This run uses the IHP SG13G2 PDK with a modified .lib file. The gates' delay, capacitance and power values were changed, so the results differ from those of the original IHP SG13G2. The other PDK files (.lef, .gds, wire RC) are unchanged.

## src/rtl/audio_pkg.sv

```systemverilog
// Shared types for the codec <-> FIR filter bridge: sample widths, the stereo
// pair carried through both FIFOs, and the filter-feed FSM states.
package audio_pkg;

    localparam int W_CODEC  = 24;
    localparam int W_SAMPLE = 16;

    typedef struct packed {
        logic signed [W_SAMPLE-1:0] left;
        logic signed [W_SAMPLE-1:0] right;
    } stereo_t;

    typedef enum logic [1:0] {
        IDLE  = 2'd0,
        ISSUE = 2'd1,
        WAIT  = 2'd2
    } feed_state_t;

    // The filter works on the most significant W_SAMPLE bits of each codec word.
    function automatic stereo_t codec_to_sample(input logic [W_CODEC-1:0] l,
                                                input logic [W_CODEC-1:0] r);
        stereo_t s;
        s.left  = l[W_CODEC-1 -: W_SAMPLE];
        s.right = r[W_CODEC-1 -: W_SAMPLE];
        return s;
    endfunction

    function automatic logic [W_CODEC-1:0] sample_to_codec(input logic [W_SAMPLE-1:0] s);
        return {s, {(W_CODEC-W_SAMPLE){1'b0}}};
    endfunction

endpackage

```

## src/rtl/sample_fifo.sv

```systemverilog
// Synchronous stereo-sample FIFO, DEPTH entries (power of two), with
// simultaneous push/pop and full/empty guards on both ports.
module sample_fifo
    import audio_pkg::*;
#(
    parameter int DEPTH = 4
) (
    input  logic    ck,
    input  logic    rst_n,
    input  logic    push,
    input  stereo_t push_data,
    input  logic    pop,
    output stereo_t head,
    output logic    full,
    output logic    empty
);

    localparam int            AW      = $clog2(DEPTH);
    localparam logic [AW:0]   PTR_ONE = (AW+1)'(1);

    stereo_t     mem_q [DEPTH];
    logic [AW:0] wr_ptr_q;
    logic [AW:0] rd_ptr_q;
    logic        do_push;
    logic        do_pop;

    // The extra pointer bit tells a full FIFO from an empty one when the indices match.
    assign empty   = (wr_ptr_q == rd_ptr_q);
    assign full    = (wr_ptr_q[AW] != rd_ptr_q[AW]) && (wr_ptr_q[AW-1:0] == rd_ptr_q[AW-1:0]);
    assign do_push = push && !full;
    assign do_pop  = pop && !empty;
    assign head    = mem_q[rd_ptr_q[AW-1:0]];

    always_ff @(posedge ck or negedge rst_n) begin
        if (!rst_n) begin
            wr_ptr_q <= '0;
            rd_ptr_q <= '0;
        end else begin
            if (do_push) wr_ptr_q <= wr_ptr_q + PTR_ONE;
            if (do_pop)  rd_ptr_q <= rd_ptr_q + PTR_ONE;
        end
    end

    // NOTE: the storage is deliberately not reset; the pointers alone decide which entries are valid.
    always_ff @(posedge ck) begin
        if (do_push) mem_q[wr_ptr_q[AW-1:0]] <= push_data;
    end

endmodule

```

## src/rtl/codec_fir_bridge.sv

```systemverilog
// Moves stereo samples from a 24-bit audio codec ADC through a 16-bit FIR
// filter and back to the codec DAC, reporting dropped results and filter stalls.
module codec_fir_bridge
    import audio_pkg::*;
#(
    parameter int DEPTH   = 4,
    parameter int TIMEOUT = 64
) (
    input  logic                ck,
    input  logic                rst_n,
    input  logic                read_ready,
    input  logic [23:0]         readdata_left,
    input  logic [23:0]         readdata_right,
    output logic                read,
    input  logic                write_ready,
    output logic [23:0]         writedata_left,
    output logic [23:0]         writedata_right,
    output logic                write,
    output logic signed [15:0]  in_left,
    output logic signed [15:0]  in_right,
    output logic                input_ready,
    input  logic signed [15:0]  out_left,
    input  logic signed [15:0]  out_right,
    input  logic                output_ready,
    output logic                overflow,
    output logic                timeout
);

    localparam int            CW        = $clog2(TIMEOUT);
    localparam logic [CW-1:0] CNT_ONE   = CW'(1);
    localparam logic [CW-1:0] CNT_LIMIT = CW'(TIMEOUT - 1);

    feed_state_t   state_q;
    logic [CW-1:0] wait_cnt_q;
    logic [CW-1:0] wait_cnt_d;
    stereo_t       in_sample_q;
    logic          input_ready_q;
    logic          overflow_q;
    logic          timeout_q;

    stereo_t in_push_data;
    stereo_t in_head;
    logic    in_full;
    logic    in_empty;
    logic    in_pop;
    stereo_t out_push_data;
    stereo_t out_head;
    logic    out_full;
    logic    out_empty;
    logic    out_push;

    // Strobes are gated by rst_n so the codec sees no handshake while reset is held.
    assign read          = rst_n && read_ready && !in_full;
    assign write         = rst_n && write_ready && !out_empty;
    assign in_push_data  = codec_to_sample(readdata_left, readdata_right);
    assign in_pop        = (state_q == ISSUE);
    assign out_push_data = {out_left, out_right};
    assign out_push      = (state_q == WAIT) && output_ready && !out_full;
    assign wait_cnt_d    = wait_cnt_q + CNT_ONE;

    assign writedata_left  = out_empty ? '0 : sample_to_codec(out_head.left);
    assign writedata_right = out_empty ? '0 : sample_to_codec(out_head.right);
    assign in_left         = in_sample_q.left;
    assign in_right        = in_sample_q.right;
    assign input_ready     = input_ready_q;
    assign overflow        = overflow_q;
    assign timeout         = timeout_q;

    sample_fifo #(.DEPTH(DEPTH)) u_in_fifo (
        .ck        (ck),
        .rst_n     (rst_n),
        .push      (read),
        .push_data (in_push_data),
        .pop       (in_pop),
        .head      (in_head),
        .full      (in_full),
        .empty     (in_empty)
    );

    sample_fifo #(.DEPTH(DEPTH)) u_out_fifo (
        .ck        (ck),
        .rst_n     (rst_n),
        .push      (out_push),
        .push_data (out_push_data),
        .pop       (write),
        .head      (out_head),
        .full      (out_full),
        .empty     (out_empty)
    );

    // The filter sample and its strobe are captured on the IDLE->ISSUE edge, so
    // they are valid exactly while the FSM sits in ISSUE and the head is popped.
    always_ff @(posedge ck or negedge rst_n) begin
        if (!rst_n) begin
            state_q       <= IDLE;
            wait_cnt_q    <= '0;
            input_ready_q <= 1'b0;
            in_sample_q   <= '0;
            overflow_q    <= 1'b0;
            timeout_q     <= 1'b0;
        end else begin
            input_ready_q <= 1'b0;
            case (state_q)
                IDLE: begin
                    if (!in_empty) begin
                        state_q       <= ISSUE;
                        input_ready_q <= 1'b1;
                        in_sample_q   <= in_head;
                    end
                end
                ISSUE: begin
                    state_q    <= WAIT;
                    wait_cnt_q <= '0;
                end
                WAIT: begin
                    if (output_ready) begin
                        state_q <= IDLE;
                        if (out_full) overflow_q <= 1'b1;
                    end else if (wait_cnt_d == CNT_LIMIT) begin
                        state_q   <= IDLE;
                        timeout_q <= 1'b1;
                    end else begin
                        wait_cnt_q <= wait_cnt_d;
                    end
                end
                default: state_q <= IDLE;
            endcase
        end
    end

endmodule

```

## config.mk

```make
export PLATFORM = ihp-sg13g2
export DESIGN_NAME = codec_fir_bridge
export DESIGN_NICKNAME = d
export VERILOG_FILES = /design/src/rtl/audio_pkg.sv /design/src/rtl/sample_fifo.sv /design/src/rtl/codec_fir_bridge.sv
export SDC_FILE = /design/constraint.sdc
export NUM_CORES = 1
export LEC_CHECK = 0
export BUFFER_PORTS_ARGS = -buffer_cell sg13g2_buf_2
export CAP_MARGIN = 20
export CORE_ASPECT_RATIO = 0.7
export CORE_MARGIN = 22
export CORE_UTILIZATION = 40
export CTS_CLUSTER_SIZE = 8
export DETAILED_ROUTE_END_ITERATION = 16
export LIB_FILES = /design/modified/sg13g2_stdcell_typ_1p20V_25C.lib
export PLACE_DENSITY = 0.7
export SLEW_MARGIN = 20
export SYNTH_ARGS = -nofsm -noshare
export SYNTH_HDL_FRONTEND = slang
export SYNTH_HIERARCHICAL = 1
export SYNTH_SLANG_ARGS = --single-unit
```

## constraint.sdc

```tcl
create_clock -name ck -period 1.2 [get_ports ck]
set_clock_uncertainty 0.2 [all_clocks]
set_input_delay 0.36 -clock ck [delete_from_list [all_inputs] [get_ports ck]]
set_output_delay 0.36 -clock ck [all_outputs]
set_load 0.01 [all_outputs]
```

## ihp-sg13g2_excerpts/config.mk

```make
# From ihp-sg13g2/config.mk (excerpt)
# The design's config.mk overrides what is set with ?=.
export DONT_USE_CELLS += \
sg13g2_lgcp_1 \
sg13g2_sighold \
sg13g2_slgcp_1 \
sg13g2_dfrbp_2
export MIN_ROUTING_LAYER    ?= Metal2
export MAX_ROUTING_LAYER    ?= Metal5
```

## ihp-sg13g2_excerpts/tech.lef

```lef
# From ihp-sg13g2/lef/sg13g2_tech.lef (excerpt)
LAYER Metal2
  TYPE ROUTING ;
  DIRECTION VERTICAL ;
  PITCH 0.48 ;
  WIDTH 0.20 ;
END Metal2
LAYER Metal3
  TYPE ROUTING ;
  DIRECTION HORIZONTAL ;
  PITCH 0.42 ;
  WIDTH 0.20 ;
END Metal3
LAYER Metal4
  TYPE ROUTING ;
  DIRECTION VERTICAL ;
  PITCH 0.48 ;
  WIDTH 0.20 ;
END Metal4
LAYER Metal5
  TYPE ROUTING ;
  DIRECTION HORIZONTAL ;
  PITCH 0.42 ;
  WIDTH 0.20 ;
END Metal5
# From ihp-sg13g2/lef/sg13g2_stdcell.lef (excerpt)
SITE CoreSite
  CLASS CORE ;
  SIZE 0.48 BY 3.78 ;
END CoreSite
```

## ihp-sg13g2_excerpts/setRC.tcl

```tcl
# From ihp-sg13g2/setRC.tcl (excerpt)
# Resistance in kohm and capacitance in pF, per um of wire. Final timing uses extracted values instead.
set_layer_rc -layer Metal2 -resistance 2.53519E-03 -capacitance 1.69121E-04
set_layer_rc -layer Metal3 -resistance 1.54329E-03 -capacitance 1.82832E-04
set_layer_rc -layer Metal4 -resistance 6.31424E-04 -capacitance 1.66454E-04
set_layer_rc -layer Metal5 -resistance 6.84051E-04 -capacitance 8.57431E-05
set_wire_rc -signal -resistance 2.07259E-03 -capacitance 1.73072E-04
set_wire_rc -clock -resistance 2.48603E-03 -capacitance 1.44812E-04
```

## ihp-sg13g2_excerpts/modified/cells.lib

```liberty
/* Modified .lib (not the original IHP SG13G2 values) */
/* Excerpt of the modified library that the flow read. Cells: for some kinds of gate, the type with
   the most instances after synthesis (run 1). Some cells of the worst setup path after synthesis
   (run 1) are included. Delay tables are given for some arcs of that path, cut to the rows and
   columns near its slews and loads. Where several tables fit an arc's edges, the slowest sets its
   delay; tables that set no delay on this path are left out. Further tables are examples, with
   their first few index points only. Everything else is left out. */
/* /design/modified/sg13g2_stdcell_typ_1p20V_25C.lib (modified) */
library (sg13g2_stdcell_typ_1p20V_25C) {
  delay_model : table_lookup;
  capacitive_load_unit (1,pf);
  leakage_power_unit : "1pW";
  time_unit : "1ns";
  voltage_unit : "1V";
  nom_voltage : 1.2;
  power_lut_template (POWER_7x7ds1) {
    variable_1 : input_transition_time;
    variable_2 : total_output_net_capacitance;
  }
  lu_table_template (TIMING_DELAY_7x7ds1) {
    variable_1 : input_net_transition;
    variable_2 : total_output_net_capacitance;
  }
  power_lut_template (passive_POWER_7x1ds1) {
    variable_1 : input_transition_time;
  }
  cell (sg13g2_a21oi_1) {
    area : 9.072;
    cell_leakage_power : 58.3833;
    pin (Y) {
      direction : "output";
      function : "!((A1*A2)+B1)";
      max_capacitance : 0.3;
      timing () {
        related_pin : "A1";
        timing_sense : negative_unate;
        timing_type : combinational;
        cell_rise (TIMING_DELAY_7x7ds1) {
          index_1 ("0.0186, 0.0966");
          index_2 ("0.001, 0.0234");
          values ( \
            "0.0295534, 0.112583", \
            "0.0457681, 0.133032" \
          );
        }
      }
    }
    pin (A1) {
      direction : "input";
      capacitance : 0.002381;
      rise_capacitance : 0.00235888;
      fall_capacitance : 0.00240312;
    }
    pin (A2) {
      direction : "input";
      capacitance : 0.0024091;
      rise_capacitance : 0.0024457;
      fall_capacitance : 0.0023725;
    }
    pin (B1) {
      direction : "input";
      capacitance : 0.00227385;
      rise_capacitance : 0.00232955;
      fall_capacitance : 0.00221815;
    }
  }
  cell (sg13g2_and2_1) {
    area : 9.072;
    cell_leakage_power : 77.0616;
    pin (X) {
      direction : "output";
      function : "(A*B)";
      max_capacitance : 0.3;
      timing () {
        related_pin : "A";
        timing_sense : positive_unate;
        timing_type : combinational;
        cell_rise (TIMING_DELAY_7x7ds1) {
          index_1 ("0.0186, 0.0966");
          index_2 ("0.001, 0.0234");
          values ( \
            "0.0430934, 0.0878033", \
            "0.0640167, 0.109359" \
          );
        }
      }
    }
    pin (A) {
      direction : "input";
      capacitance : 0.00251713;
      rise_capacitance : 0.00251893;
      fall_capacitance : 0.00251533;
    }
    pin (B) {
      direction : "input";
      capacitance : 0.00251076;
      rise_capacitance : 0.0025636;
      fall_capacitance : 0.00245791;
    }
  }
  cell (sg13g2_buf_1) {
    area : 7.2576;
    cell_leakage_power : 83.8409;
    pin (X) {
      direction : "output";
      function : "A";
      max_capacitance : 0.3;
    }
    pin (A) {
      direction : "input";
      capacitance : 0.00190125;
      rise_capacitance : 0.00192589;
      fall_capacitance : 0.0018766;
    }
  }
  cell (sg13g2_buf_2) {
    area : 9.072;
    pin (X) {
      direction : "output";
      function : "A";
      max_capacitance : 0.6;
      timing () {
        related_pin : "A";
        timing_sense : positive_unate;
        timing_type : combinational;
        cell_rise (TIMING_DELAY_7x7ds1) {
          index_1 ("0.0186, 0.0966");
          index_2 ("0.001, 0.0468, 0.078");
          values ( \
            "0.0504615, 0.113582, 0.15297", \
            "0.0841576, 0.148251, 0.187596" \
          );
        }
      }
    }
    pin (A) {
      direction : "input";
      capacitance : 0.00220018;
      rise_capacitance : 0.00223692;
      fall_capacitance : 0.00216344;
    }
  }
  cell (sg13g2_dfrbpq_1) {
    area : 48.9888;
    cell_leakage_power : 260.363;
    pin (Q) {
      direction : "output";
      function : "IQ";
      max_capacitance : 0.3;
      timing () {
        related_pin : "CLK";
        timing_sense : non_unate;
        timing_type : rising_edge;
        cell_rise (TIMING_DELAY_7x7ds1) {
          index_1 ("0.0186, 0.0966");
          index_2 ("0.001, 0.0234");
          values ( \
            "0.115671, 0.163951", \
            "0.143473, 0.192179" \
          );
        }
      }
    }
    pin (CLK) {
      direction : "input";
      capacitance : 0.00282507;
      rise_capacitance : 0.00302874;
      fall_capacitance : 0.00258746;
      internal_power () {
        rise_power (passive_POWER_7x1ds1) {
          index_1 ("0.0186, 0.0966");
          values ( \
            "0.0165702, 0.0159907" \
          );
        }
      }
    }
    pin (D) {
      direction : "input";
      capacitance : 0.00144801;
      rise_capacitance : 0.00143772;
      fall_capacitance : 0.00145831;
    }
    pin (RESET_B) {
      direction : "input";
      capacitance : 0.00518839;
      rise_capacitance : 0.00519852;
      fall_capacitance : 0.00517995;
    }
    ff (IQ,IQN) {
      clear : "RESET_B'";
      clocked_on : "CLK";
      next_state : "D";
    }
  }
  cell (sg13g2_inv_1) {
    area : 5.4432;
    cell_leakage_power : 32.1316;
    pin (Y) {
      direction : "output";
      function : "!(A)";
      max_capacitance : 0.3;
      timing () {
        related_pin : "A";
        timing_sense : negative_unate;
        timing_type : combinational;
        cell_rise (TIMING_DELAY_7x7ds1) {
          index_1 ("0.0186, 0.0966");
          index_2 ("0.001, 0.0234");
          values ( \
            "0.0141896, 0.0585789", \
            "0.027485, 0.0878915" \
          );
        }
      }
    }
    pin (A) {
      direction : "input";
      capacitance : 0.00260938;
      rise_capacitance : 0.00265647;
      fall_capacitance : 0.0025623;
    }
  }
  cell (sg13g2_mux2_1) {
    area : 18.144;
    cell_leakage_power : 135.486;
    pin (X) {
      direction : "output";
      function : "(!S*A0)+(S*A1)";
      max_capacitance : 0.3;
      timing () {
        related_pin : "A0";
        timing_sense : positive_unate;
        timing_type : combinational;
        cell_rise (TIMING_DELAY_7x7ds1) {
          index_1 ("0.0186, 0.0966");
          index_2 ("0.001, 0.0234, 0.039");
          values ( \
            "0.0513233, 0.0972002, 0.126037", \
            "0.0743939, 0.120487, 0.149386" \
          );
        }
      }
      internal_power () {
        related_pin : "S";
        rise_power (POWER_7x7ds1) {
          index_1 ("0.0186, 0.0966, 0.174");
          index_2 ("0.001, 0.0234, 0.039");
          values ( \
            "0.0143413, 0.0149426, 0.0149861", \
            "0.014197, 0.0147678, 0.0148601", \
            "0.0141477, 0.0146067, 0.014704" \
          );
        }
      }
    }
    pin (A0) {
      direction : "input";
      capacitance : 0.00316983;
      rise_capacitance : 0.00321823;
      fall_capacitance : 0.00312141;
    }
    pin (A1) {
      direction : "input";
      capacitance : 0.00328846;
      rise_capacitance : 0.00333667;
      fall_capacitance : 0.00324024;
    }
    pin (S) {
      direction : "input";
      capacitance : 0.00575735;
      rise_capacitance : 0.00581011;
      fall_capacitance : 0.00570459;
    }
  }
  cell (sg13g2_nand2_1) {
    area : 7.2576;
    cell_leakage_power : 38.1854;
    pin (Y) {
      direction : "output";
      function : "!(A*B)";
      max_capacitance : 0.3;
    }
    pin (A) {
      direction : "input";
      capacitance : 0.0031168;
      rise_capacitance : 0.00316185;
      fall_capacitance : 0.00307176;
    }
    pin (B) {
      direction : "input";
      capacitance : 0.00321637;
      rise_capacitance : 0.00334371;
      fall_capacitance : 0.00308902;
    }
  }
  cell (sg13g2_nand3_1) {
    area : 9.072;
    pin (Y) {
      direction : "output";
      function : "!(A*B*C)";
      max_capacitance : 0.3;
      timing () {
        related_pin : "C";
        timing_sense : negative_unate;
        timing_type : combinational;
        cell_fall (TIMING_DELAY_7x7ds1) {
          index_1 ("0.0186, 0.0966, 0.174");
          index_2 ("0.001, 0.0234, 0.039");
          values ( \
            "0.0411488, 0.138609, 0.205519", \
            "0.0596829, 0.161109, 0.228378", \
            "0.0719201, 0.180132, 0.248286" \
          );
        }
      }
    }
    pin (A) {
      direction : "input";
      capacitance : 0.00311015;
      rise_capacitance : 0.003149;
      fall_capacitance : 0.0030713;
    }
    pin (B) {
      direction : "input";
      capacitance : 0.00325025;
      rise_capacitance : 0.0033641;
      fall_capacitance : 0.0031364;
    }
    pin (C) {
      direction : "input";
      capacitance : 0.0032175;
      rise_capacitance : 0.00334827;
      fall_capacitance : 0.00308674;
    }
  }
  cell (sg13g2_nor2b_1) {
    area : 9.072;
    cell_leakage_power : 62.5238;
    pin (Y) {
      direction : "output";
      function : "!(A+!B_N)";
      max_capacitance : 0.3;
      timing () {
        related_pin : "A";
        timing_sense : negative_unate;
        timing_type : combinational;
        cell_fall (TIMING_DELAY_7x7ds1) {
          index_1 ("0.0186, 0.0966, 0.174");
          index_2 ("0.001, 0.0234");
          values ( \
            "0.0163987, 0.0552844", \
            "0.0323094, 0.089841", \
            "0.040861, 0.115613" \
          );
        }
      }
      internal_power () {
        related_pin : "B_N";
        rise_power (POWER_7x7ds1) {
          index_1 ("0.0186, 0.0966");
          index_2 ("0.001, 0.0234");
          values ( \
            "0.00685437, 0.00711712", \
            "0.00669786, 0.00703418" \
          );
        }
      }
    }
    pin (A) {
      direction : "input";
      capacitance : 0.00321583;
      rise_capacitance : 0.00329712;
      fall_capacitance : 0.00313454;
    }
    pin (B_N) {
      direction : "input";
      capacitance : 0.00249252;
      rise_capacitance : 0.00252574;
      fall_capacitance : 0.00245931;
    }
  }
  cell (sg13g2_o21ai_1) {
    area : 9.072;
    cell_leakage_power : 63.32;
    pin (Y) {
      direction : "output";
      function : "!((A1+A2)*B1)";
      max_capacitance : 0.3;
      timing () {
        related_pin : "A1";
        timing_sense : negative_unate;
        timing_type : combinational;
        cell_rise (TIMING_DELAY_7x7ds1) {
          index_1 ("0.0186, 0.0966");
          index_2 ("0.001, 0.0234, 0.039");
          values ( \
            "0.0554784, 0.18561, 0.274717", \
            "0.0791391, 0.212507, 0.301848" \
          );
        }
      }
    }
    pin (A1) {
      direction : "input";
      capacitance : 0.00289953;
      rise_capacitance : 0.00297919;
      fall_capacitance : 0.00281987;
    }
    pin (A2) {
      direction : "input";
      capacitance : 0.00287292;
      rise_capacitance : 0.00303368;
      fall_capacitance : 0.00271215;
    }
    pin (B1) {
      direction : "input";
      capacitance : 0.00276028;
      rise_capacitance : 0.00283767;
      fall_capacitance : 0.00268289;
    }
  }
  cell (sg13g2_or4_1) {
    area : 14.5152;
    cell_leakage_power : 48.4025;
    pin (X) {
      direction : "output";
      function : "(A+B+C+D)";
      max_capacitance : 0.3;
      timing () {
        related_pin : "A";
        timing_sense : positive_unate;
        timing_type : combinational;
        cell_rise (TIMING_DELAY_7x7ds1) {
          index_1 ("0.0186, 0.0966, 0.174");
          index_2 ("0.001, 0.0234");
          values ( \
            "0.060795, 0.123472", \
            "0.099567, 0.162106", \
            "0.126359, 0.19001" \
          );
        }
      }
    }
    pin (A) {
      direction : "input";
      capacitance : 0.00235494;
      rise_capacitance : 0.00236693;
      fall_capacitance : 0.00234296;
    }
    pin (B) {
      direction : "input";
      capacitance : 0.00227241;
      rise_capacitance : 0.00230435;
      fall_capacitance : 0.00224047;
    }
    pin (C) {
      direction : "input";
      capacitance : 0.00224259;
      rise_capacitance : 0.00228899;
      fall_capacitance : 0.00219621;
    }
    pin (D) {
      direction : "input";
      capacitance : 0.00216788;
      rise_capacitance : 0.00226278;
      fall_capacitance : 0.00207299;
    }
  }
  cell (sg13g2_tiehi) {
    area : 7.2576;
    cell_leakage_power : 20.9038;
    pin (L_HI) {
      direction : "output";
      function : "1";
    }
  }
  cell (sg13g2_xnor2_1) {
    area : 14.5152;
    cell_leakage_power : 77.9068;
    pin (Y) {
      direction : "output";
      function : "!(A^B)";
      max_capacitance : 0.3;
      timing () {
        related_pin : "A";
        timing_sense : positive_unate;
        timing_type : combinational;
        when : "B";
        cell_rise (TIMING_DELAY_7x7ds1) {
          index_1 ("0.0186, 0.0966");
          index_2 ("0.001, 0.0234");
          values ( \
            "0.0408379, 0.0789057", \
            "0.0581896, 0.0968089" \
          );
        }
      }
    }
    pin (A) {
      direction : "input";
      capacitance : 0.00522826;
      rise_capacitance : 0.00525913;
      fall_capacitance : 0.0051974;
    }
    pin (B) {
      direction : "input";
      capacitance : 0.00473213;
      rise_capacitance : 0.00475194;
      fall_capacitance : 0.00471232;
    }
  }
}
```

# results with the modified .lib
### Word-level counts from Yosys, hierarchy flattened

Memories as Yosys holds them, arrays and structs flattened. A register that Yosys moved wholly into a read port is not among the register bits.
Cells that the tools add are included.

| word-level totals | value |
|---|---|
| register bits after elaboration | 23 |
| RAM bits | 256 |
| memories kept | 2 |

Memories:

| memory | depth | width | rd ports | clocked after memory_dff | wr ports | line | text |
|---|---|---|---|---|---|---|---|
| u_in_fifo.mem_q | 4 | 32 | 1 | 1 | 1 | sample_fifo.sv:21 | `stereo_t mem_q [DEPTH];` |
| u_out_fifo.mem_q | 4 | 32 | 1 | 0 | 1 | sample_fifo.sv:21 |  |

| operators by class | value |
|---|---|
| add/subtract/negate cells | 5 |
| equality and inequality tests | 13 |
| mux-type cells | 15 |
| bitwise operators | 2 |
| reduce and logical (&&, ||, !) cells | 24 |

Operators with widths:

| cell | number |
|---|---|
| 24-bit two-way mux | 2 |
| 3-bit by 1-bit adder with 3-bit output (second input constant) | 4 |
| 1-bit logical AND | 12 |
| 6-bit two-way mux | 2 |
| 6-bit one-hot mux with 2 select lines | 1 |
| 3-bit AND reduction | 3 |
| 6-bit by 1-bit adder with 6-bit output (second input constant) | 1 |
| 3-bit equality test | 2 |
| 6-bit equality test (second input constant) | 1 |
| 1-bit two-way mux | 6 |
| 2-bit two-way mux | 3 |
| 2-bit != test (second input constant) | 3 |
| 2-bit one-hot mux with 3 select lines | 1 |
| 1-bit logical NOT | 5 |
| 2-bit equality test | 2 |
| 2-bit AND reduction | 2 |
| 3-bit by 2-bit != test with 1-bit output (second input constant) | 1 |
| 2-bit by 1-bit equality test with 1-bit output (second input constant) | 1 |
| 2-bit equality test (second input constant) | 1 |
| 2-bit logical NOT | 1 |
| 1-bit != test | 2 |
| 1-bit NOT | 2 |
| 2-bit nonzero test | 1 |

### Depth between registers and ports, before layout

Gate-level depths: netlist (run 1).

| depth | value |
|---|---|
| word-level depth | 7 |
| gate-level depth with buffers | 13 |
| mapped depth without buffers | 9 |

### Hierarchy

Netlist (run 1), hierarchy kept.

By module, submodules not included:

| module | times used | cells an instance | area each (um^2) |
|---|---|---|---|
| sample_fifo | 2 | 354 | 10991.6 |
| codec_fir_bridge | 1 | 195 | 3895.5 |

### Worst setup path before layout (run 1)

Ideal clock, no wire load.

| timing | value |
|---|---|
| path kind | register to output |
| start point | register u_out_fifo.rd_ptr_q[0] |
| end point | output port writedata_left[10] |
| arrival time | 744 ps |
| setup slack | -104 ps |
| stages on the path, launching flop included | 9 |
| buffers on the path | 4 |
| path through | dfrbpq_1 buf_2 buf_8 xnor2_1 nand3_1 inv_1 buf_1 buf_1 nor2b_1 |

| on the way | value |
|---|---|
| longest elaborated chain between the ends | 2 |
| elaborated cells on any way between the ends | 3 |
| those cells by class | eq/ne (1); mux (1); memory (1) |

RTL lines:

| what | line | text |
|---|---|---|
| from (decl) | sample_fifo.sv:23 | `logic [AW:0] rd_ptr_q;` |
| from (signal assigned) | sample_fifo.sv:40 | `if (do_pop) rd_ptr_q <= rd_ptr_q + PTR_ONE;` |
| 3-bit equality test | sample_fifo.sv:28 | `assign empty = (wr_ptr_q == rd_ptr_q);` |
| via out_empty | codec_fir_bridge.sv:49 | `logic out_empty;` |
| 24-bit two-way mux | codec_fir_bridge.sv:61 | `assign writedata_left = out_empty ? '0 : sample_to_codec(out_head.left);` |
| to (decl) | codec_fir_bridge.sv:16 | `output logic [23:0] writedata_left,` |

The timed path passes the listed nets, and every way through them passes these cells.

### Cells and area after synthesis (run 1), for the excerpt's cell types

Instances and area:

| cell | number | area (um^2) |
|---|---|---|
| dfrbpq_1 | 311 | 15235.5 |
| mux2_1 | 288 | 5225.5 |
| nor2b_1 | 33 | 299.4 |
| buf_1 | 28 | 203.2 |
| inv_1 | 16 | 87.1 |
| xnor2_1 | 14 | 203.2 |
| o21ai_1 | 14 | 127.0 |
| nand2_1 | 12 | 87.1 |
| a21oi_1 | 6 | 54.4 |
| buf_2 | 6 | 54.4 |
| nand3_1 | 5 | 45.4 |
| and2_1 | 4 | 36.3 |
| or4_1 | 2 | 29.0 |
| tiehi | 2 | 14.5 |
| types not in the excerpt (19) | 162 | 4176.7 |
| total | 903 | 25878.7 |

### Worst setup path after synthesis (run 1), arc by arc

Ideal clock, no wire load.

| start of the path | value |
|---|---|
| path kind | register to output |
| launch clock arrival | 0.0000 ns |

Arcs:

| cell | timing arc | transitions | input slew (ns) | load (pF) | arc delay (ns) | arrival at the output (ns) |
|---|---|---|---|---|---|---|
| dfrbpq_1 | CLK->Q | rise->rise | 0.0000 | 0.0022 | 0.1117 | 0.1117 |
| buf_2 | A->X | rise->rise | 0.0162 | 0.0166 | 0.0710 | 0.1827 |
| buf_8 | A->X | rise->rise | 0.0407 | 0.0743 | 0.0859 | 0.2685 |
| xnor2_1 | A->Y | rise->rise | 0.0455 | 0.0067 | 0.0565 | 0.3251 |
| nand3_1 | C->Y | rise->fall | 0.0498 | 0.0118 | 0.0965 | 0.4216 |
| inv_1 | A->Y | fall->rise | 0.0950 | 0.0019 | 0.0297 | 0.4513 |
| buf_1 | A->X | rise->rise | 0.0224 | 0.0157 | 0.0849 | 0.5362 |
| buf_1 | A->X | rise->rise | 0.0658 | 0.0330 | 0.1463 | 0.6825 |
| nor2b_1 | A->Y | rise->fall | 0.1282 | 0.0100 | 0.0617 | 0.7443 |

| end of the path | value |
|---|---|
| arrival time | 0.7443 ns |
| required time | 0.6400 ns |
| setup slack | -0.1043 ns |

# results with the modified .lib
==> run_results.csv, run 1 <==
group,metric,value,unit
run_status,outcome,"finished with violations",
run_status,violations,"negative setup slack",
die,die-area,89370,um^2
synthesis,synth_top_cell_by_area,"dfrbpq_1",
routing,viasPerCell,5.563,
sta,drv_slew,0,
sta,rsz0062_at_grt,"yes",
clock_tree,cts_max_path_buffers,3,
min_path,hold_class,"reg2reg",
critical_path,setup.worst_path.class,"reg2out",
routing,wl_per_cell,30.71,um
min_path,holdPathStages,1,
routing,postRouteAntennaNets,0,
critical_path,r2r_end,"u_out_fifo/mem_q[1][14]",
critical_path,r2r_slack,-0.22,ns
routing,via_count,8177,
synthesis,synth_commonest_cells,"dfrbpq_1, mux2_1, mux4_1",
synthesis,ys_ff_latch,311,
cells_and_area,final_nets,1555,
die,core,64320,um^2
routing,drc,0,
power_and_ir_drop,cellPowerDensity,1861,nW/um^2
clock_tree,numCtsBuffers,48,
sta,setup_ws,-0.2592,ns
global_routing,top_usage_layer,"Metal2",
sta,drv_fanout,0,
sta,tightest_slew,0.2693,ns
routing,dr.pass1.iters,4,
global_routing,grt_antenna_before_repair,0,
min_path,min_to,"overflow",
run,cap_violations,0,
clock_tree,root_buffer,"buf_16",
global_routing,grt_pass1_vias,9238,
synthesis,synthMostInstantiatedCell,"dfrbpq_1",
critical_path,reg2regPathDepth,14,
place,place.detailed.hpwl,33760,um
cells_and_area,antenna_cells,0,
synthesis,synth_flop_cell,"dfrbpq_1",
global_routing,grt.total_usage,0.06517,
die,fp.dieH,256.8,um
die,start_util,0.4024,
synthesis,synth_area_leaders,"dfrbpq_1, mux2_1, mux4_1, buf_8, buf_16",
clock_tree,cts_tree,"built",
synthesis,avgSynthCellArea,28.66,um^2
global_routing,grt_use_metal4,0,
critical_path,startpoint_type,"register",
synthesis,synth_cells,903,
die,rows,56,
sta,fmax,0.6853,GHz
cells_and_area,final_area,33060,um^2
critical_path,cp.required,0.64,ns
global_routing,metal3_usage,0.1125,
critical_path,reg2reg_from,"u_out_fifo/rd_ptr_q[0]",
critical_path,critPathMaxFanout,5,
place,post_dp_cell_area,28980,um^2
min_path,min_from,"overflow",
clock_tree,clkTransAtPathRegs,0.02,ns
routing,drtIter0Drc,291,
sta,finalSetupViolations,163,
critical_path,cp.arrival,0.90,ns
die,die_x,348.0,um
synthesis,ys.warnings.count,5,
die,ioPinCount,170,
global_routing,grt_max_degree,9,
clock_tree,clock-sinks,311,
critical_path,end_kind,"output port",
sta,fin_crit,1.459,ns
power_and_ir_drop,leakagePower,926.6,nW
cells_and_area,final_util,0.5140,
synthesis,synth.top_cell.area_share,0.5887,
synthesis,netlist_area,25880,um^2
power_and_ir_drop,fin_total_pwr,61.51,mW
cells_and_area,syn_to_final_growth,27.74,%
sta,fin_crit_sh,1.216,
global_routing,grtUsagemetal2,0.1522,
global_routing,grt_pass1_wl,68080,um
clock_tree,cts.htree.levels,3,
synthesis,synth_cell_type_count,33,
sta,whs,0.006255,ns
place,gp_congestion,0.4985,
place,placement.io_buffers,137,
sta,relSlewSlack,0.8926,
synthesis,ys_seq_area_frac,0.5887,
routing,routed_wl,45140,um
power_and_ir_drop,vdd_drop_max,30190,uV
cells_and_area,drive_gt1_frac,0.2259,
sta,hold_viol,0,
global_routing,grt-ovfl-total,0,
clock_tree,clk_latency,0.23,ns
die,taps,0,
==> routing by layer <==
metal   part of all wire  wire length, um
Metal2              0.53            23830
Metal3              0.47            21060
Metal4            0.0052              235
Metal5           0.00040               18
==> per-stage QoR <==
stage / worst slack (ns) / cells / setup TNS, ns
floorplan: -0.009730 / 1172 / -0.1946
finish: -0.2592 / 1470 / -30.65
global route: -0.3725 / 1470 / -45.95
detailed placement: -0.2538 / 1399 / -56.16
global placement: -0.2500 / 1399 / -53.52
CTS: -0.3008 / 1460 / -25.13
==> cells in the final DEF, fill, tap and decap left out, drive strengths merged, types with 2 or more instances in the layout <==
master / synthesis / final
buf: 82 / 379
dfrbpq: 311 / 311
mux2: 288 / 288
tiehi: 2 / 256
mux4: 64 / 64
nor2b: 33 / 33
tielo: 1 / 16
inv: 16 / 16
o21ai: 14 / 14
xnor2: 14 / 14
nor2: 14 / 14
nand2: 12 / 12
nor3: 9 / 9
nor4: 7 / 7
a21oi: 6 / 6
nand2b: 6 / 6
nand3: 5 / 5
and2: 4 / 4
or2: 2 / 2
a21o: 2 / 2
or4: 2 / 2
nand4: 2 / 2
xor2: 2 / 2
and3: 2 / 2
==> area by class of cell <==
type	count	area, um^2
Timing Repair Buffer	330	4411
Multi-Input combinational cell	491	9101
Tie cell	272	1974
Sequential cell	311	15240
Inverter	16	96.16
Fill cell	3317	31260
Clock buffer	50	2237
==> state kept, by name, indices dropped and copies added (netlist names) <==
register	cells
u_in_fifo/mem_q	128
u_out_fifo/wr_ptr_q	3
state_q	2
in_right	16
u_in_fifo/wr_ptr_q	3
wait_cnt_q	6
u_out_fifo/rd_ptr_q	3
overflow	1
u_in_fifo/rd_ptr_q	3
timeout	1
input_ready	1
u_out_fifo/mem_q	128
in_left	16
==> worst max-delay path, cell delays in order, from the launching register on <==
cell      delay (ns)
dfrbpq_2        0.17
buf_8           0.08
buf_2           0.12
mux4_1          0.17
nor2b_1         0.05
buf_2           0.07
==> worst max path at each step <==
| stage | depth (start not counted) | to | start | slack (ns) |
|---|---|---|---|---|
| floorplan | 5 | writedata_left[18] | u_out_fifo/rd_ptr_q[0] | -0.01 |
| global placement | 8 | u_in_fifo/mem_q[3][27] | rst_n | -0.25 |
| detailed placement | 8 | u_in_fifo/mem_q[3][16] | rst_n | -0.25 |
| CTS | 7 | writedata_right[20] | u_out_fifo/rd_ptr_q[0] | -0.30 |
| global route | 7 | writedata_left[21] | u_out_fifo/rd_ptr_q[0] | -0.37 |
| finish | 5 | writedata_left[23] | u_out_fifo/rd_ptr_q[0] | -0.26 |
==> logic make-up (layout without fill, tap and decap cells) <==
logic type | Yosys count | in the layout | synth area share
xor+xnor | 16 | 16 | 0.008974
buf+inv | 98 | 396 | 0.06093
compound gates | 23 | 23 | 0.008412
simple gates | 100 | 100 | 0.03597
other cells | 3 | 272 | 0.0008413
mux | 352 | 352 | 0.2962
flops | 311 | 311 | 0.5887
==> timing repair <==
| item | in CTS | in global routing |
|---|---|---|
| hold buffers | 1 | 0 |
| gates resized for setup | 118 | 93 |
| endpoints found under the setup margin | 210 | 307 |
| hold endpoints to repair | 1 | 0 |
| setup buffers | 10 | 11 |
| pin swaps | 5 | 10 |
==> power by group <==
group / switching [mW] / internal [mW] / total (mW)
Clock: 2.92 / 7.41 / 10.3
Combinational: 5.09 / 13.2 / 18.3
Sequential: 1.74 / 31.2 / 32.9
Note: power is estimated with default switching activity, not from simulation.
==> run 2: changes to the inputs <==
--- a/config.mk
+++ b/config.mk
@@ -13,7 +13,7 @@
 export CTS_CLUSTER_SIZE = 8
 export DETAILED_ROUTE_END_ITERATION = 16
 export LIB_FILES = /design/modified/sg13g2_stdcell_typ_1p20V_25C.lib
-export PLACE_DENSITY = 0.7
+export PLACE_DENSITY_LB_ADDON = 0.05
 export SLEW_MARGIN = 20
 export SYNTH_ARGS = -nofsm -noshare
 export SYNTH_HDL_FRONTEND = slang
# results with the modified .lib
==> run 2 against run 1 <==
  * The flow still finishes with violations (negative setup slack)
  * Sequential share of layout area is 1.2 points lower
  * Critical path depth stayed put
  * Die area stayed put
  * Non-clock buffer count is 21 higher
  * Clock-buffer cell count stayed put
  * Clock power hardly changed
  * Utilization is 1.4 points higher
  * Cell count is 1.4% higher
  * Combinational power is 4% higher
  * Fmax is 3.7% higher
  * Sequential cell count stayed put
  * Global-route usage hardly changed
  * Largest cell class unchanged
  * Highest routed layer is now Metal4
==> run_results.csv, run 2 (same netlist as run 1, synthesis figures left out) <==
group,metric,value,unit
run_status,outcome,"finished with violations",
run_status,violations,"negative setup slack",
cells_and_area,drive_gt1_frac,0.2414,
die,die_x,348.0,um
sta,drv_slew,0,
routing,drc,0,
die,ioPinCount,170,
power_and_ir_drop,vdd_drop_max,16610,uV
critical_path,cp.arrival,0.85,ns
clock_tree,cts_max_path_buffers,3,
clock_tree,cts.htree.levels,3,
sta,whs,0.01763,ns
global_routing,grt.total_usage,0.06478,
power_and_ir_drop,leakagePower,917.9,nW
routing,dr.max_layer_used,"Metal4",
critical_path,reg2reg_from,"u_in_fifo/rd_ptr_q[2]",
cells_and_area,final.fill_count,3329,
die,core,64320,um^2
place,placement.io_buffers,137,
critical_path,critPathMaxFanout,8,
place,place.detailed.hpwl,33200,um
sta,tightest_slew,0.2745,ns
cells_and_area,final_cells,1491,
die,start_util,0.4024,
clock_tree,root_buffer,"buf_16",
clock_tree,cts_tree,"built",
cells_and_area,final_nets,1576,
critical_path,critical-path-slowest-cell,"dfrbpq_2",
clock_tree,clkTransAtPathRegs,0.02,ns
power_and_ir_drop,power.switching,9.794,mW
global_routing,grt_pass1_wl,67100,um
clock_tree,numCtsBuffers,48,
clock_tree,clk_latency,0.23,ns
power_and_ir_drop,sw_frac_of_total,0.1572,
critical_path,end_kind,"output port",
global_routing,grt_antenna_before_repair,0,
power_and_ir_drop,clkPwrFrac,0.167,
place,post_dp_cell_area,29040,um^2
die,rows,56,
sta,rsz0062_at_grt,"yes",
routing,metal3_length,21340,um
power_and_ir_drop,power_frac_comb,0.306,
power_and_ir_drop,fin_total_pwr,62.32,mW
die,die-area,89370,um^2
power_and_ir_drop,sequentialPowerShare,0.528,
sta,hold_viol,0,
sta,setup_ws,-0.2070,ns
run,cap_violations,0,
cells_and_area,final_area,33970,um^2
sta,fin_crit_sh,1.173,
place,gp_congestion,0.4999,
cells_and_area,layout_common_cells,"dfrbpq_1, mux2_1, tiehi",
sta,fmax,0.7107,GHz
min_path,min_to,"in_right[11]",
routing,dr.pass1.iters,4,
min_path,min_from,"in_right[11]",
global_routing,grt-ovfl-total,0,
routing,via_count,8030,
routing,routed_wl,44610,um
critical_path,r2r_slack,-0.08,ns
critical_path,r2r_end,"u_in_fifo/mem_q[0][22]",
routing,drtIter0Drc,219,
critical_path,cp.required,0.64,ns
routing,postRouteAntennaNets,0,
cells_and_area,layout_commonest_cell,"dfrbpq_1",
critical_path,setup.worst_path.class,"reg2out",
min_path,holdPathStages,1,
routing,routed-wl-metal4,223,um
die,fp.dieH,256.8,um
sta,relSlewSlack,0.8905,
routing,metal2_length,23050,um
cells_and_area,syn_to_final_growth,31.26,%
global_routing,grt_pass1_vias,9364,
cells_and_area,antenna_cells,0,
sta,finalSetupViolations,125,
routing,viasPerCell,5.386,
critical_path,max_stage_delay,0.17,ns
clock_tree,clock-sinks,311,
sta,fin_crit,1.407,ns
global_routing,grt_max_degree,9,
critical_path,reg2regPathDepth,10,
place,placed_cells,1405,
place,place_ws,-0.2664,ns
routing,wl_per_cell,29.92,um
power_and_ir_drop,cellPowerDensity,1834,nW/um^2
min_path,hold_class,"reg2reg",
sta,drv_fanout,0,
critical_path,startpoint_type,"register",
critical_path,path_cells,"buf_16 -> buf_8 -> mux4_1 -> nor2b_2 -> buf_2",
die,taps,0,
power_and_ir_drop,p_int,52.52,mW
run 2: worst max path at each step:
stage	start	end	slack, ns	cells past startpoint
after floorplan	u_out_fifo/rd_ptr_q[0]	writedata_left[18]	-0.01	5
after global placement	output_ready	u_out_fifo/mem_q[0][26]	-0.25	8
after detailed placement	output_ready	u_out_fifo/mem_q[0][6]	-0.27	8
after CTS	u_out_fifo/rd_ptr_q[0]	writedata_left[21]	-0.28	5
after global routing	u_out_fifo/rd_ptr_q[2]	writedata_right[12]	-0.32	7
final	u_out_fifo/rd_ptr_q[0]	writedata_right[21]	-0.21	5
run 2: worst max-delay path, delay by kind of cell (launching register included):
kind	cells	cell delay, ns
buffers and inverters	3	0.23
flip-flops	1	0.17
multiplexers	1	0.16
AND/OR/NAND/NOR	1	0.06
run 2: power by group through the flow:
stage / clock [mW] / combinational [mW] / sequential, mW
after floorplan: 0 / 13.7 / 32.5
after global placement: 0 / 16.4 / 33.0
after detailed placement: 0 / 16.5 / 33.0
after CTS: 10.5 / 18.0 / 32.9
after global routing: 10.9 / 20.2 / 33.3
final: 10.4 / 19.1 / 32.9
run 2: metrics by stage:
step | setup TNS [ns] | utilization
2_1_floorplan | -0.1946 | -
3_3_place_gp | -53.20 | 0.4516
3_5_place_dp | -54.78 | 0.4516
4_1_cts | -20.14 | 0.5041
5_1_grt | -26.92 | 0.5282
6_report | -10.56 | 0.5282
run 2: final cells by class:
cell class / count / area [um^2] / share of cell area
flip-flops and latches: 311 / 15240 / 0.4487
inverters: 16 / 105.2 / 0.003098
multi-input cells: 491 / 9132 / 0.2688
tie cells: 272 / 1974 / 0.05811
repair buffers: 351 / 5278 / 0.1554
clock buffers: 50 / 2237 / 0.06586
run 2: what timing repair did:
item | in CTS | in global routing
resized for setup | 138 | 159
pin swaps | 8 | 12
setup endpoints to repair | 275 | 320
setup buffers | 22 | 24
endpoints found under the hold margin | 1 | 0
hold buffers | 1 | 0
run 2: per-layer routing:
layer / up-vias / global-route usage
Metal5: - / 0
Metal2: 3526 / 0.1427
Metal3: 14 / 0.1173
Metal1: 4490 / -
Metal4: 0 / 0.001541
==> run 3: changes to the inputs <==
==> constraint.sdc (replaced) <==
create_clock -name ck -period 1.64 [get_ports ck]
set_clock_uncertainty 0.2 [all_clocks]
set_input_delay 0.492 -clock ck [delete_from_list [all_inputs] [get_ports ck]]
set_output_delay 0.492 -clock ck [all_outputs]
set_load 0.01 [all_outputs]
# results with the modified .lib
==> run 3 against run 2 <==
  * Sequential cell count stayed put
  * The run ends with negative hold slack unresolved
  * Worst hold slack worse by 0.022 ns
  * Utilization down 4.5 points
  * Global-route usage decreased by 0.068 points
  * Register-to-register slack gained 0.29 ns
  * Sequential share of layout area grew 4.1 points
  * Final area fell by 8.5%
  * Die area is the same
  * Cell count is 5.3% lower
  * Clock power down 27%
  * Highest routed layer unchanged
  * Combinational power is 38% lower
  * Largest cell class unchanged
==> run_results.csv, run 3 (same netlist as run 1, synthesis figures left out) <==
group,metric,value,unit
routing,wl_per_cell,30.65,um
power_and_ir_drop,vdd_drop_max,28010,uV
routing,postRouteAntennaNets,0,
place,placed_cells,1359,
cells_and_area,final_cells,1412,
clock_tree,cts.htree.levels,3,
place,gp_congestion,0.5050,
critical_path,startpoint_type,"input pin",
routing,routed_wl,43270,um
die,core,64320,um^2
routing,drc,0,
routing,drtIter0Drc,233,
place,place.detailed.hpwl,32990,um
run_status,violations,"negative hold slack",
die,ioPinCount,170,
sta,relSlewSlack,0.8653,
sta,finalSetupViolations,0,
critical_path,critPathMaxFanout,4,
critical_path,max_stage_delay,0.10,ns
sta,fmax,0.6360,GHz
critical_path,end_kind,"output port",
critical_path,crit_family,"buffers and inverters",
routing,via_count,7812,
sta,whs,-0.003887,ns
sta,tightest_slew,0.3376,ns
clock_tree,root_buffer,"buf_16",
sta,drv_fanout,0,
place,placement.io_buffers,137,
global_routing,grt_max_degree,9,
critical_path,cp.arrival,0.88,ns
routing,dr.pass1.iters,4,
critical_path,path_cells,"buf_2 -> and3_1 -> buf_1 -> buf_2",
critical_path,crit_top_cell,"buf_2",
cells_and_area,syn_to_final_growth,20.17,%
routing,viasPerCell,5.533,
die,start_util,0.4024,
clock_tree,clkTransAtPathRegs,0.02,ns
sta,drv_slew,0,
sta,rsz0062_at_grt,"no",
die,taps,0,
critical_path,setup.worst_path.class,"in2out",
global_routing,grt.total_usage,0.06410,
place,place_ws,-0.04075,ns
cells_and_area,drive_gt1_frac,0.1785,
die,fp.dieH,256.8,um
critical_path,crit_buf_inv,3,
clock_tree,clk_latency,0.23,ns
cells_and_area,layout_commonest_cell,"dfrbpq_1",
sta,fin_crit_sh,0.9588,
min_path,hold_class,"reg2reg",
die,die_x,348.0,um
global_routing,grt-ovfl-total,0,
global_routing,grt_antenna_before_repair,0,
critical_path,critical-path-slowest-cell,"buf_2",
global_routing,grt_pass1_vias,9174,
die,die-area,89370,um^2
cells_and_area,layout_common_cells,"dfrbpq_1, mux2_1, tiehi",
power_and_ir_drop,leakagePower,917.1,nW
clock_tree,cts_tree,"built",
clock_tree,clock-sinks,311,
power_and_ir_drop,cellPowerDensity,1398,nW/um^2
sta,hold_viol,1,
clock_tree,cts_max_path_buffers,3,
run_status,outcome,"finished with violations",
die,rows,56,
sta,setup_ws,0.06757,ns
sta,fin_crit,1.572,ns
cells_and_area,antenna_cells,0,
run,cap_violations,0,
clock_tree,numCtsBuffers,48,
cells_and_area,final_nets,1497,
critical_path,cp.required,0.95,ns
global_routing,grt_pass1_wl,65930,um
-- run 3: cell count changes in the layout (fill, tap and decap cells not counted), moves of 8 or more --
cell,change
nor2_2,-8
nor2b_2,-10
buf_2,+11
nor2b_1,+10
buf_8,-54
nor2_1,+8
buf_16,-35
-- run 3: layout make-up --
type                    instances  area (um^2)
multi-input cells             491         9056
fillers                      3522        33220
repair buffers                272         2498
inverters                      16        92.53
tie cells                     272         1974
clock buffers                  50         2237
flip-flops and latches        311        15240
-- run 3: power breakdown --
group | switching, mW | total (mW) | internal, mW
sequential | 1.28 | 24.1 | 22.8
combinational | 3.37 | 11.8 | 8.45
clock | 2.14 | 7.56 | 5.42
total | 6.79 | 43.5 | 36.7
-- run 3: what timing repair did --
item,CTS,global route
resized for setup,30,15
gates cloned,0,0
hold endpoints to repair,3,0
setup buffers,0,0
setup endpoints to repair,33,28
hold buffers,3,0
pin swaps,1,1
-- run 3: metal layers --
layer | wire [um] | GRT usage | part of all wire | vias up
Metal5 | 0 | 0 | 0 | -
Metal3 | 21840 | 0.1195 | 0.50 | 19
Metal1 | - | - | - | 4313
Metal4 | 151 | 0 | 0.0035 | 0
Metal2 | 21280 | 0.1383 | 0.49 | 3480
-- run 3: stage by stage --
stage	hold WS (ns)	TNS, ns	power [mW]	instance area, um^2	utilization
floorplan	-0.02106	0	33.68	27830	-
global placement	-0.01364	-0.1170	35.83	28610	0.4449
detailed placement	-0.01151	-0.4066	35.88	28610	0.4449
CTS	0.0003634	0	43.73	31020	0.4822
global route	0.01309	0	45.02	31100	0.4835
finish	-0.003887	0	43.49	31100	0.4835
-- run 3: worst paths after layout --
kind	from	to	slack (ns)	cells after the start
worst max-delay path	rst_n	read	0.07	4
worst min-delay path	u_out_fifo/wr_ptr_q[2]	u_out_fifo/wr_ptr_q[2]	-0.004	1
worst max register to register	u_out_fifo/wr_ptr_q[2]	u_out_fifo/mem_q[0][28]	0.21	9
worst min register to register	u_out_fifo/wr_ptr_q[2]	u_out_fifo/wr_ptr_q[2]	-0.004	1
max in group asynchronous	rst_n	in_right[13]	0.42	4
min in group asynchronous	rst_n	in_right[6]	0.39	2
